[src/rtl/srom_burst_reader_16_bit.sv]
// Burst reader for a synchronous ROM: issues consecutive word reads starting at a
// base address and streams the words out through a 2-entry valid/ready buffer.
//
// state | meaning
// IDLE  | waiting for Start_In
// READ  | issuing addresses, one per cycle while credit allows
// DRAIN | all addresses issued, waiting for the last beat to transfer
// DONE  | one-cycle completion pulse; a new Start_In is accepted here
module srom_burst_reader_16_bit #(
  parameter int ADDR_WIDTH = 4,
  parameter int DATA_WIDTH = 16
) (
  input  logic                  Clk_In,
  input  logic                  Reset_In,
  input  logic                  Start_In,
  input  logic [ADDR_WIDTH-1:0] Base_Address_In,
  input  logic [ADDR_WIDTH:0]   Length_In,
  output logic                  Busy_Out,
  output logic                  Done_Out,
  output logic                  SROM_Enable_Out,
  output logic                  SROM_Read_Enable_Out,
  output logic [ADDR_WIDTH-1:0] SROM_Address_Out,
  input  logic [DATA_WIDTH-1:0] SROM_Read_Data_In,
  output logic [DATA_WIDTH-1:0] Data_Out,
  output logic                  Data_Valid_Out,
  input  logic                  Data_Ready_In,
  output logic                  Data_Last_Out
);

  localparam int DEPTH = 1 << ADDR_WIDTH;
  localparam logic [ADDR_WIDTH:0] MAX_LEN = DEPTH[ADDR_WIDTH:0];
  localparam logic [ADDR_WIDTH:0] ONE     = {{ADDR_WIDTH{1'b0}}, 1'b1};

  typedef enum logic [1:0] {IDLE, READ, DRAIN, DONE} state_t;

  state_t                state_q, state_nxt;
  logic [ADDR_WIDTH-1:0] addr_q;
  logic [ADDR_WIDTH:0]   issue_left_q;
  logic [ADDR_WIDTH:0]   beats_left_q;
  logic                  inflight_q;
  logic [DATA_WIDTH-1:0] fifo_mem [2];
  logic [1:0]            fifo_cnt_q;

  logic [ADDR_WIDTH:0]   len_clamped;
  logic                  start_ok;
  logic                  pop;
  logic                  issue;
  logic                  credit;
  logic [2:0]            occupancy;

  assign len_clamped = (Length_In > MAX_LEN) ? MAX_LEN : Length_In;
  assign start_ok    = Start_In && ((state_q == IDLE) || (state_q == DONE));
  assign pop         = (fifo_cnt_q != 2'd0) && Data_Ready_In;
  // Credit counts words already buffered plus the one in flight, minus the one
  // leaving this cycle, so the buffer can never overflow.
  assign occupancy   = {1'b0, fifo_cnt_q} + {2'b00, inflight_q};
  assign credit      = occupancy < (3'd2 + {2'b00, pop});
  assign issue       = (state_q == READ) && (issue_left_q != '0) && credit;

  assign Busy_Out             = (state_q == READ) || (state_q == DRAIN);
  assign Done_Out             = (state_q == DONE);
  assign SROM_Enable_Out      = Busy_Out;
  // Read enable stays high during the capture cycle so the ROM keeps driving the
  // registered word; the stale-address read it also starts is simply discarded.
  assign SROM_Read_Enable_Out = issue || inflight_q;
  assign SROM_Address_Out     = addr_q;
  assign Data_Valid_Out       = (fifo_cnt_q != 2'd0);
  assign Data_Out             = Data_Valid_Out ? fifo_mem[0] : '0;
  assign Data_Last_Out        = Data_Valid_Out && (beats_left_q == ONE);

  // State register.
  always_ff @(posedge Clk_In or posedge Reset_In) begin
    if (Reset_In) state_q <= IDLE;
    else          state_q <= state_nxt;
  end

  // Next-state decode.
  always_comb begin
    state_nxt = state_q;
    case (state_q)
      IDLE, DONE: begin
        state_nxt = IDLE;
        if (Start_In) state_nxt = (len_clamped == '0) ? DONE : READ;
      end
      READ:  if (issue && (issue_left_q == ONE)) state_nxt = DRAIN;
      DRAIN: if (pop && (beats_left_q == ONE))   state_nxt = DONE;
      default: state_nxt = IDLE;
    endcase
  end

  // Address generator, issue/beat counters and in-flight flag.
  always_ff @(posedge Clk_In or posedge Reset_In) begin
    if (Reset_In) begin
      addr_q       <= '0;
      issue_left_q <= '0;
      beats_left_q <= '0;
      inflight_q   <= 1'b0;
    end else begin
      inflight_q <= issue;
      if (start_ok) begin
        addr_q       <= Base_Address_In;
        issue_left_q <= len_clamped;
        beats_left_q <= len_clamped;
      end else begin
        if (issue) begin
          addr_q       <= addr_q + 1'b1;
          issue_left_q <= issue_left_q - ONE;
        end
        if (pop) beats_left_q <= beats_left_q - ONE;
      end
    end
  end

  // Two-entry output buffer; entry 0 is always the head.
  always_ff @(posedge Clk_In or posedge Reset_In) begin
    if (Reset_In) begin
      fifo_mem[0] <= '0;
      fifo_mem[1] <= '0;
      fifo_cnt_q  <= 2'd0;
    end else begin
      case ({inflight_q, pop})
        2'b10: begin
          fifo_mem[fifo_cnt_q[0]] <= SROM_Read_Data_In;
          fifo_cnt_q              <= fifo_cnt_q + 2'd1;
        end
        2'b01: begin
          fifo_mem[0] <= fifo_mem[1];
          fifo_cnt_q  <= fifo_cnt_q - 2'd1;
        end
        2'b11: begin
          if (fifo_cnt_q == 2'd1) begin
            fifo_mem[0] <= SROM_Read_Data_In;
          end else begin
            fifo_mem[0] <= fifo_mem[1];
            fifo_mem[1] <= SROM_Read_Data_In;
          end
        end
        default: ;
      endcase
    end
  end

endmodule

[config.mk]
export PLATFORM = asap7
export DESIGN_NAME = srom_burst_reader_16_bit
export DESIGN_NICKNAME = d
export VERILOG_FILES = /design/src/rtl/srom_burst_reader_16_bit.sv
export SDC_FILE = /design/constraint.sdc
export NUM_CORES = 1
export LEC_CHECK = 0
export BUFFER_PORTS_ARGS = -buffer_cell BUFx2_ASAP7_75t_R
export CAP_MARGIN = 20
export CORE_MARGIN = 1
export CORE_UTILIZATION = 36
export CORNER = TC
export DETAILED_ROUTE_END_ITERATION = 7
export HOLD_SLACK_MARGIN = 3.0
export PLACE_DENSITY = 0.56
export SETUP_SLACK_MARGIN = 20.0
export SKIP_LAST_GASP = 1
export SLEW_MARGIN = 25
export SYNTH_ARGS = -nofsm -noshare
export SYNTH_HDL_FRONTEND = slang
export SYNTH_SLANG_ARGS = --single-unit
[constraint.sdc]
# times in ps, capacitances in fF
create_clock -name Clk_In -period 284 [get_ports Clk_In]
set_input_delay 71 -clock Clk_In [delete_from_list [all_inputs] [get_ports Clk_In]]
set_output_delay 71 -clock Clk_In [all_outputs]
set_load 10 [all_outputs]
After elaboration in Yosys (flattened, before gate mapping)
Cells that the tools add are included.

operators by class
  $add $sub $neg = 7
  $lt $le $gt $ge = 4
  eq/ne operators = 12
  muxes and demuxes = 21
  bitwise operators = 1
  reductions and logical operators = 23

operators with widths
  kind                   count
  $mux W16               4
  $pmux W16 S3           1
  $bwmux W32             1
  $pmux W16 S2           1
  $mux W5                5
  $demux W16 S1          1
  $eq A5 B1 Y1 const B   2
  $reduce_bool A2 Y1     5
  $sub A5 B1 Y5 const B  2
  $eq A2 B2 Y1 const B   4
  $logic_and A1 B1 Y1    8
  $mux W2                4
  $mux W4                2
  $eq A2 B1 Y1 const B   3
  $pmux W2 S3            1
  $gt A5 B5 Y1 const B   1
  $logic_not A5 Y1       1
  $reduce_bool A5 Y1     1
  $add A4 B1 Y4 const B  1
  $ne A2 B1 Y1 const B   2
  $pmux W2 S2            1
  $reduce_and A2 Y1      2
  $add A2 B1 Y3          1
  $add A2 B1 Y3 const A  1
  11 further kinds       13

storage, ports and cells
  register bits = 51
  input port bits = 29
  logic and storage cells = 76

Longest topological paths before layout
Gate-level depths: netlist of run 1.

  depth after elaboration = 8
  mapped depth = 8
  mapped depth without buffers = 6

Worst setup path before layout of run 1
No wires, ideal clock.

  kind = reg-to-output
  start point = register state_q[1]
  end point = output port SROM_Enable_Out
  arrival time = 230.2 ps
  setup slack = -17.2 ps
  stages on the path, launching flop included = 4
  cell sequence = DFFASRHQNx1 > XNOR2x2 > INVx1 > BUFx2

between the ends
  word-level cells in the longest chain between the ends = 2
  elaborated cells on any way between the ends = 3

ends and longest elaborated chain
  element                                       RTL line  source
  start, declared                               36        state_t state_q, state_nxt;
  start signal, assigned                        74        else state_q <= state_nxt;
  $eq A2 B1 Y1 or $eq A2 B2 Y1 (tied branches)  60        assign Busy_Out = (state_q == READ) || (state_q == DRAIN);
  $logic_or A1 B1 Y1 (*)                        60
  end, declared                                 20        output logic SROM_Enable_Out,

Mark *: on every way between the ends. The rest lies on a longest branch, timed or not.

Worst setup path in the final report of run 1
  start point = register fifo_cnt_q[1]
  end point = output port Data_Last_Out

between the ends
  word-level cells in the longest chain between the ends = 2

ends and longest elaborated chain
  element                 RTL line  source
  start, declared         42        logic [1:0] fifo_cnt_q;
  start signal, assigned  124       fifo_cnt_q <= fifo_cnt_q + 2'd1;
  start signal, assigned  128       fifo_cnt_q <= fifo_cnt_q - 2'd1;
  $reduce_bool A2 Y1      67        assign Data_Valid_Out = (fifo_cnt_q != 2'd0);
  $logic_and A1 B1 Y1     69        assign Data_Last_Out = Data_Valid_Out && (beats_left_q == ONE);
  end, declared           27        output logic Data_Last_Out

No other way between the ends.

==> flow_summary.ini, run 1 <==
[timing]
worst_pin_slew_ps = 107
fin_worst_skew_ps = 6.60
period_needed_ps = 338
max_freq_ghz = 2.96
finalSetupViolCount = 40
slew_headroom = 0.665
hold_slack_ps = 20.2
rsz0062_at_grt = true
finalMaxSlewViolations = 0
timing_hold_violations_final = 0
worst_slack_ps = -53.8
min_period_over_period = 1.19

[synthesis]
synthArstFlopShare = 1.00
synth_cell_types = 30
yosysSeqAreaShare = 0.479
netlist_area_um2 = 40.4
synth_common_cells = DFFASRHQNx1 (51), NOR2x1 (51), AO21x1 (43)
synth_top_area_cell = DFFASRHQNx1
ys_ff_latch = 51
syn_area_per_cell_um2 = 0.142
ys_warn_count = 1
synth_area_leaders = DFFASRHQNx1 (48%), NOR2x1 (11%), AO21x1 (9.3%)
synth.top_cell.area_share = 0.479
synth_cells = 284
synth-main-ff-cell = DFFASRHQNx1

[route]
first_pass_iters = 3
ant_nets = 0
drc = 0
num_vias = 3181
viasPerCell = 6.34
drt_wl_total_um = 896
wl_per_cell_um = 1.78
drt_iter0_markers = 59

[clocking]
clock_sinks = 51
ctsHoldBuffers = 0
tritoncts = done
cts_buffers = 5
clk_path_buf_depth = 2
cts_root_buf = BUFx2
insertion_delay_ps = 60
clkTransAtPathRegs_ps = 48
cts_max_level = 2

[final_layout]
final_nets = 454
final_core_util = 0.529
drive_gt1_frac = 0.387
stdcell_count = 502
area_growth_pct = 41.6
fillers = 566
diodes = 0
final_area_um2 = 57.2

[critical_path]
required_ps = 213
slowest_delay_ps = 76
cp_cell_sequence = BUFx3, AND2x4, INVx6, AND4x2, BUFx6f
critPathKind = register to output port
cpMaxStageDelayCell = DFFASRHQNx1
worst_ep_arrival_time_ps = 267
critPathCaptureType = output port
timing.rr.start = fifo_cnt_q[1]
cp-start-kind = register
crit_fanout = 4
crit_start = fifo_cnt_q[1]

[grt]
grt-busiest-layer = M2
globalRoutem4Util = 0.0170
gr-total-overflow = 0
grt_max_degree = 33
track_usage = 0.0662
m3_usage = 0.131
use_m2 = 0.154
grt_pass1_wl_um = 1390
grt_pass1_vias = 2924

[floorplanning]
row_count = 38
io_pins = 55
core_area_um2 = 108
die_width_um = 12.6
die_area_um2 = 158
floorplan.initialDensity = 0.374
die_h_um = 12.6

[place]
placed_cells = 473
dp_hpwl_um = 604
io_buffers = 54
placed_area_um2 = 50.2
gp_congestion = 0.533

[status]
failed_checks = negative setup slack
status = finished, violations left

[power_and_ir_drop]
leakagePower_nw = 43.1
power-per-cell-area_nw_per_um2 = 30900
vdd_drop_max_v = 0.0115

[worst_hold_path]
worstHoldPathType = input port to asynchronous set/reset pin

[run]
drv_cap = 0
-- flip-flops by register name (all words and copies together), names as in the netlist --
signal and flops:
fifo_mem 32, inflight_q 1, issue_left_q 5, state_q 2, fifo_cnt_q 2, SROM_Address_Out 4
beats_left_q 5
-- metrics by stage --
step                worst slack (ps)  power, W  TNS (ps)
finish                         -53.8   0.00176     -1176
global route                   -63.4   0.00182     -1549
CTS                            -53.9   0.00163      -865
detailed placement             -14.3   0.00139     -14.3
global placement               -11.2   0.00138     -11.2
floorplan                      -5.03   0.00122     -32.1
-- final timing paths --
check | depth (start not counted) | endpoint | slack (ps)
setup / recovery | 5 | Data_Last_Out | -54
hold / removal | 2 | SROM_Address_Out[3] | 20
setup reg to reg | 10 | fifo_mem[22] | -28
hold reg to reg | 3 | SROM_Address_Out[3] | 73
max in group asynchronous | 3 | fifo_mem[29] | 174
min in group Clk_In | 2 | fifo_mem[5] | 23
-- kinds of logic (layout without fill, tap and decap cells) --
| logic type | after synthesis | in the layout | share of synthesized area |
|---|---|---|---|
| and+or+nand+nor | 90 | 90 | 0.203 |
| AOI/OAI and AO/OA | 81 | 81 | 0.206 |
| buffers and inverters | 52 | 144 | 0.0741 |
| DFF | 51 | 51 | 0.479 |
| xor gates and xnor gates | 9 | 9 | 0.0361 |
| other | 1 | 51 | 0.00108 |
-- worst max-delay path, delay by kind of cell, from the launching register on --
kind                   cells  cell delay [ps]
flip-flops                 1               76
AND/OR/NAND/NOR            2               66
buffers and inverters      3               63
-- report_power, final --
part           switching (W)  internal [W]  total, W
combinational       0.000630      0.000586   0.00122
clock              0.0000733     0.0000341  0.000107
sequential         0.0000917      0.000349  0.000441
total               0.000795      0.000970   0.00176
-- routing by layer --
metal  up-vias  part of all wire  routed length [um]
M7           -                 0                   0
M6           0                 0                   0
M5           0             0.035                  31
M4          38             0.077                  69
M3         175              0.49                 442
M2        1781              0.39                 352
M1        1187                 -                   -
-- what timing repair did --
action,in CTS,in global routing
endpoints found under the setup margin,46,69
gates resized for setup,77,46
pin swaps,3,3
setup buffers,11,4
cloned,0,6
-- cell usage in the layout, fill, tap and decap left out, types with 6 or more instances in the layout --
cell type	synthesis	layout
NOR2x2	0	22
BUFx6f	2	32
AOI21x1	7	7
INVx1	35	31
AND3x1	14	14
BUFx2	12	34
XNOR2x2	8	8
AO21x1	43	43
TIEHIx1	1	51
DFFASRHQNx1	51	51
BUFx3	2	31
AO32x1	17	17
BUFx12f	0	6
NOR2x1	51	29
-- layout make-up --
type	instances	area (um2)	share of cell area
Tap cell	76	2.22	0.0388
Timing Repair Buffer	100	11.3	0.198
Tie cell	51	2.23	0.0390
Inverter	36	1.71	0.0298
Clock buffer	6	0.539	0.00944
Clock inverter	2	0.190	0.00332
Multi-Input combinational cell	180	19.6	0.344
Sequential cell	51	19.3	0.338
Note: power is estimated with default switching activity, not from simulation.
==> inputs of run 2 (changes only) <==
- CORE_MARGIN: 1 -> 2
==> run 2 against run 1 <==
Compared with the run above:
- the flow still finishes with violations (negative setup slack)
- combinational power about the same
- critical path depth is the same
- global-route usage fell by 1.4 points
==> flow_summary.ini, run 2 (synthesized netlist as in run 1, its figures left out) <==
[critical_path]
timing.rr.start = fifo_cnt_q[1]
slowest_delay_ps = 74
worst_r2r_path_depth = 9
cp_top_family = flip-flops
critPathCaptureType = output port
worst_ep_arrival_time_ps = 262
r2r_slack_ps = -6
crit_start = fifo_cnt_q[1]
path_buf_inv = 3
cpMaxStageDelayCell = DFFASRHQNx1
cp-start-kind = register
required_ps = 213
critPathKind = register to output port
crit_fanout = 4
cp_cell_sequence = BUFx3, AND2x4, INVx6, AND4x2, BUFx6f
worstSetupPathDepth = 5
worstReg2RegEnd = fifo_mem[25]
endpoint = Data_Last_Out

[route]
drc = 0
num_vias = 3099
ant_nets = 0
drt_wl_total_um = 926
first_pass_iters = 3
drt_iter0_markers = 87
viasPerCell = 6.20
wl_per_cell_um = 1.85

[timing]
period_needed_ps = 333
worst_slack_ps = -49.2
rsz0062_at_grt = true
slew_headroom = 0.654
fin_worst_skew_ps = 6.46
timing_hold_violations_final = 0
hold_slack_ps = 22.5
max_freq_ghz = 3.00
min_period_over_period = 1.17
worst_pin_slew_ps = 111
finalMaxSlewViolations = 0
finalSetupViolCount = 30

[floorplanning]
core_area_um2 = 108
row_count = 38
die_area_um2 = 213
die_h_um = 14.6
die_width_um = 14.6
floorplan.initialDensity = 0.374
io_pins = 55

[final_layout]
diodes = 0
stdcell_count = 500
fillers = 579
reg.largest.list = fifo_mem (32), beats_left_q (5), issue_left_q (5)
final_cell_mix = DFFASRHQNx1 (51), TIEHIx1 (51), AO21x1 (43), BUFx2 (36), BUFx3 (33)
drive_gt1_frac = 0.382
final_nets = 452
largest_register_ffs = 32
regMostFlops = fifo_mem
area_growth_pct = 40.5

[clocking]
cts_max_level = 2
clock_sinks = 51
cts_root_buf = BUFx2
cts_buffers = 5
tritoncts = done
insertion_delay_ps = 59
clk_path_buf_depth = 2
clkTransAtPathRegs_ps = 48

[power_and_ir_drop]
leakagePower_nw = 42.2
power-per-cell-area_nw_per_um2 = 30800
p_total_w = 0.00175
vdd_drop_max_v = 0.0131

[place]
gp_congestion = 0.527
placed_cells = 472
io_buffers = 54
place_ws_ps = -15.9
dp_hpwl_um = 659

[grt]
gr-total-overflow = 0
grt_pass1_vias = 2914
track_usage = 0.0527
grt_max_degree = 33
grt_pass1_wl_um = 1470

[worst_hold_path]
worstHoldPathType = input port to asynchronous set/reset pin

[status]
status = finished, violations left
failed_checks = negative setup slack

[run]
drv_cap = 0
## run 2: cell count changes in the layout (fill, tap and decap cells not counted), moves of 2 or more
cell / previous run / this run
BUFx2: 34 / 36
BUFx3: 31 / 33
NOR2x2: 22 / 19
NOR2x1: 29 / 32
BUFx6f: 32 / 27
BUFx10: 0 / 3
## run 2: metal layers
metal	vias up	global-route usage	wire (um)
M7	-	0	0
M6	0	0	0
M5	0	0.0163	40
M4	43	0.0155	60
M3	129	0.108	454
M2	1744	0.117	370
M1	1183	-	-
## run 2: final cells by class
class | instances | area [um2] | share of cell area
multi-input combinational | 180 | 19.7 | 0.347
sequential | 51 | 19.3 | 0.341
timing repair buffer | 98 | 10.8 | 0.191
tie | 51 | 2.23 | 0.0393
tap | 76 | 2.22 | 0.0391
inverter | 36 | 1.71 | 0.0301
clock buffer | 7 | 0.642 | 0.0113
clock inverter | 1 | 0.0875 | 0.00154
## run 2: power breakdown
part / switching, W / leakage (nW) / internal [W]
sequential: 0.0000901 / 8.58 / 0.000349
combinational: 0.000625 / 32.8 / 0.000575
clock: 0.0000705 / 0.819 / 0.0000380
## run 2: worst register-to-register path, stage by stage (launching register included)
cell	delay [ps]
DFFASRHQNx1	72
BUFx3	25
AND2x4	30
INVx6	10
BUFx6f	19
AND2x4	19
AO21x2	39
BUFx6f	32
NOR2x1	13
AO21x1	17
## run 2: metrics by stage
| stage | instance area (um2) | util | TNS (ps) |
|---|---|---|---|
| after detailed placement | 50.3 | 0.465 | -15.9 |
| after floorplan | 43.0 | - | -32.1 |
| final | 56.7 | 0.525 | -773 |
| after global routing | 56.7 | 0.525 | -1154 |
| after global placement | 50.3 | 0.465 | -13.9 |
| after CTS | 55.5 | 0.513 | -796 |
## run 2: worst min-delay path by stage
stage / startpoint / to / slack (ps) / depth (start not counted)
2_1_floorplan: issue_left_q[4] / issue_left_q[4] / 71 / 2
3_3_place_gp: SROM_Address_Out[3] / SROM_Address_Out[3] / 73 / 3
3_5_place_dp: fifo_mem[10] / fifo_mem[10] / 76 / 2
4_1_cts: Reset_In / SROM_Address_Out[2] / 22 / 2
5_1_grt: SROM_Read_Data_In[11] / fifo_mem[11] / 19 / 2
6_report: Reset_In / SROM_Address_Out[3] / 23 / 2
## run 2: what timing repair did
item / CTS / global route
setup buffers: 14 / 3
pin swaps: 5 / 6
cloned: 3 / 0
endpoints found under the setup margin: 42 / 68
resized for setup: 91 / 21
hold buffers: 0 / 0
==> inputs of run 3 (changes only) <==
- CORE_UTILIZATION: 36 -> 31
- PLACE_DENSITY: 0.56 -> 0.5
==> run 3 against run 2 <==
Compared with the run above:
- the flow still finishes with violations (negative setup slack)
- power is 3.8% higher
- worst setup slack better by 2.1 ps
- highest routed layer unchanged
- global-route usage is 0.51 points lower
- sequential power hardly changed
- clock skew decreased by 2.3 ps
- sequential share of layout area fell by 0.81 points
- combinational power rose by 4%
- critical path depth unchanged
- register-to-register slack got worse by 31 ps
- final area up 2.4%
- routed wire length is 5.7% higher
- first-iteration DRC count is 9.2% lower
==> flow_summary.ini, run 3 (synthesized netlist as in run 1, its figures left out) <==
[floorplanning]
core_area_um2 = 126
io_pins = 55
die_area_um2 = 237
die_h_um = 15.4
row_count = 41
floorplan.initialDensity = 0.321
die_width_um = 15.4

[power_and_ir_drop]
power.share.clock = 0.069
internal-power_w = 0.00102
leakagePower_nw = 44.4
seq_power_share = 0.243
combPwrFrac = 0.687
switching_share = 0.438
p_sw_w = 0.000795
vdd_drop_max_v = 0.00686
power-per-cell-area_nw_per_um2 = 31200

[timing]
slew_headroom = 0.636
finalSetupViolCount = 40
worst_pin_slew_ps = 117
max_freq_ghz = 3.02
worst_slack_ps = -47.0
min_period_over_period = 1.17
fin_setup_tns_ps = -1267
rsz0062_at_grt = true
timing_hold_violations_final = 0
period_needed_ps = 331
finalMaxSlewViolations = 0
fin_worst_skew_ps = 4.15

[grt]
grt_pass1_vias = 2787
gr-total-overflow = 0
track_usage = 0.0476
grt_pass1_wl_um = 1480
grt_max_degree = 52

[clocking]
tritoncts = done
cts_max_level = 2
clock_sinks = 51
clkTransAtPathRegs_ps = 30
cts_buffers = 5
clk_path_buf_depth = 2
cts_root_buf = BUFx4
ctsHoldBuffers = 0
insertion_delay_ps = 59

[final_layout]
final_nets = 460
diodes = 0
final_cell_mix = DFFASRHQNx1 (51), TIEHIx1 (51), AO21x1 (43), BUFx6f (41), INVx1 (33)
final_core_util = 0.463
largest_register_ffs = 32
reg.largest.list = fifo_mem (32), beats_left_q (5), issue_left_q (5)
drive_gt1_frac = 0.390
area_growth_pct = 44.0
regMostFlops = fifo_mem
fillers = 664

[critical_path]
worst_ep_arrival_time_ps = 260
critPathKind = register to output port
worst_r2r_path_depth = 11
cp-start-kind = register
crit_fanout = 3
critPathCaptureType = output port
required_ps = 213

[route]
wl_per_cell_um = 1.91
num_vias = 3098
drt_wl_total_um = 979
ant_nets = 0
drt_iter0_markers = 79
viasPerCell = 6.04
drc = 0
first_pass_iters = 3

[worst_hold_path]
worstHoldPathType = input port to register
whs_path_depth = 2

[place]
dp_hpwl_um = 674
gp_congestion = 0.531
io_buffers = 54

[status]
status = finished, violations left
failed_checks = negative setup slack

[run]
drv_cap = 0
## run 3: final timing paths
kind	start	to	slack [ps]
setup / recovery	fifo_cnt_q[1]	SROM_Read_Enable_Out	-47
hold / removal	SROM_Read_Data_In[12]	fifo_mem[12]	28
setup reg to reg	fifo_cnt_q[1]	fifo_mem[31]	-38
hold reg to reg	fifo_mem[8]	fifo_mem[8]	76
max in group asynchronous	Reset_In	fifo_mem[6]	213
min in group asynchronous	Reset_In	fifo_cnt_q[1]	33
## run 3: power by group through the flow
stage                     Clock (W)  Combinational, W  Sequential (W)
final                      0.000126           0.00125        0.000442
after CTS                  0.000128           0.00113        0.000433
after global routing       0.000135           0.00130        0.000449
after global placement            0          0.000961        0.000441
after floorplan                   0          0.000782        0.000443
after detailed placement          0          0.000966        0.000441
## run 3: per-stage QoR
stage / instances / power (W) / setup slack (ps) / area, um2 / hold slack [ps]
floorplan: 334 / 0.00122 / -5.03 / 43.0 / 71.2
finish: 513 / 0.00181 / -47.0 / 58.1 / 27.7
detailed placement: 479 / 0.00141 / -17.6 / 50.5 / 74.9
global placement: 479 / 0.00140 / -12.3 / 50.5 / 74.7
CTS: 499 / 0.00169 / -46.0 / 54.8 / 27.7
global route: 513 / 0.00188 / -55.0 / 58.1 / 25.4
## run 3: final cells by class
type                            instances  area [um2]  share of cell area
Clock buffer                            7       0.889              0.0153
Inverter                               36        1.68              0.0289
Multi-Input combinational cell        180        19.7               0.338
Sequential cell                        51        19.3               0.333
Tap cell                               82        2.39              0.0412
Tie cell                               51        2.23              0.0384
Timing Repair Buffer                  106        11.9               0.205
## run 3: repair_timing
action                                  in CTS  in global routing
gates cloned                                 0                  4
endpoints found under the setup margin      26                 53
setup buffers                               13                 10
resized for setup                           78                 44
pin swaps                                    3                 13
## run 3: critical path, cell delays in order (launching register included)
cell and delay, ps:
DFFASRHQNx1 73, AO21x1 31, AO21x1 26, AND3x1 22, OR2x6 28, BUFx12f 19
## run 3: layer usage
layer  share of wire  wire length, um  track usage  up-vias
M1                 -                -            -     1198
M2              0.42              407        0.108     1755
M3              0.49              476       0.0908      121
M4             0.068               67       0.0207       24
M5             0.030               29       0.0131        0
M6                 0                0            0        0
M7                 0                0            0        -
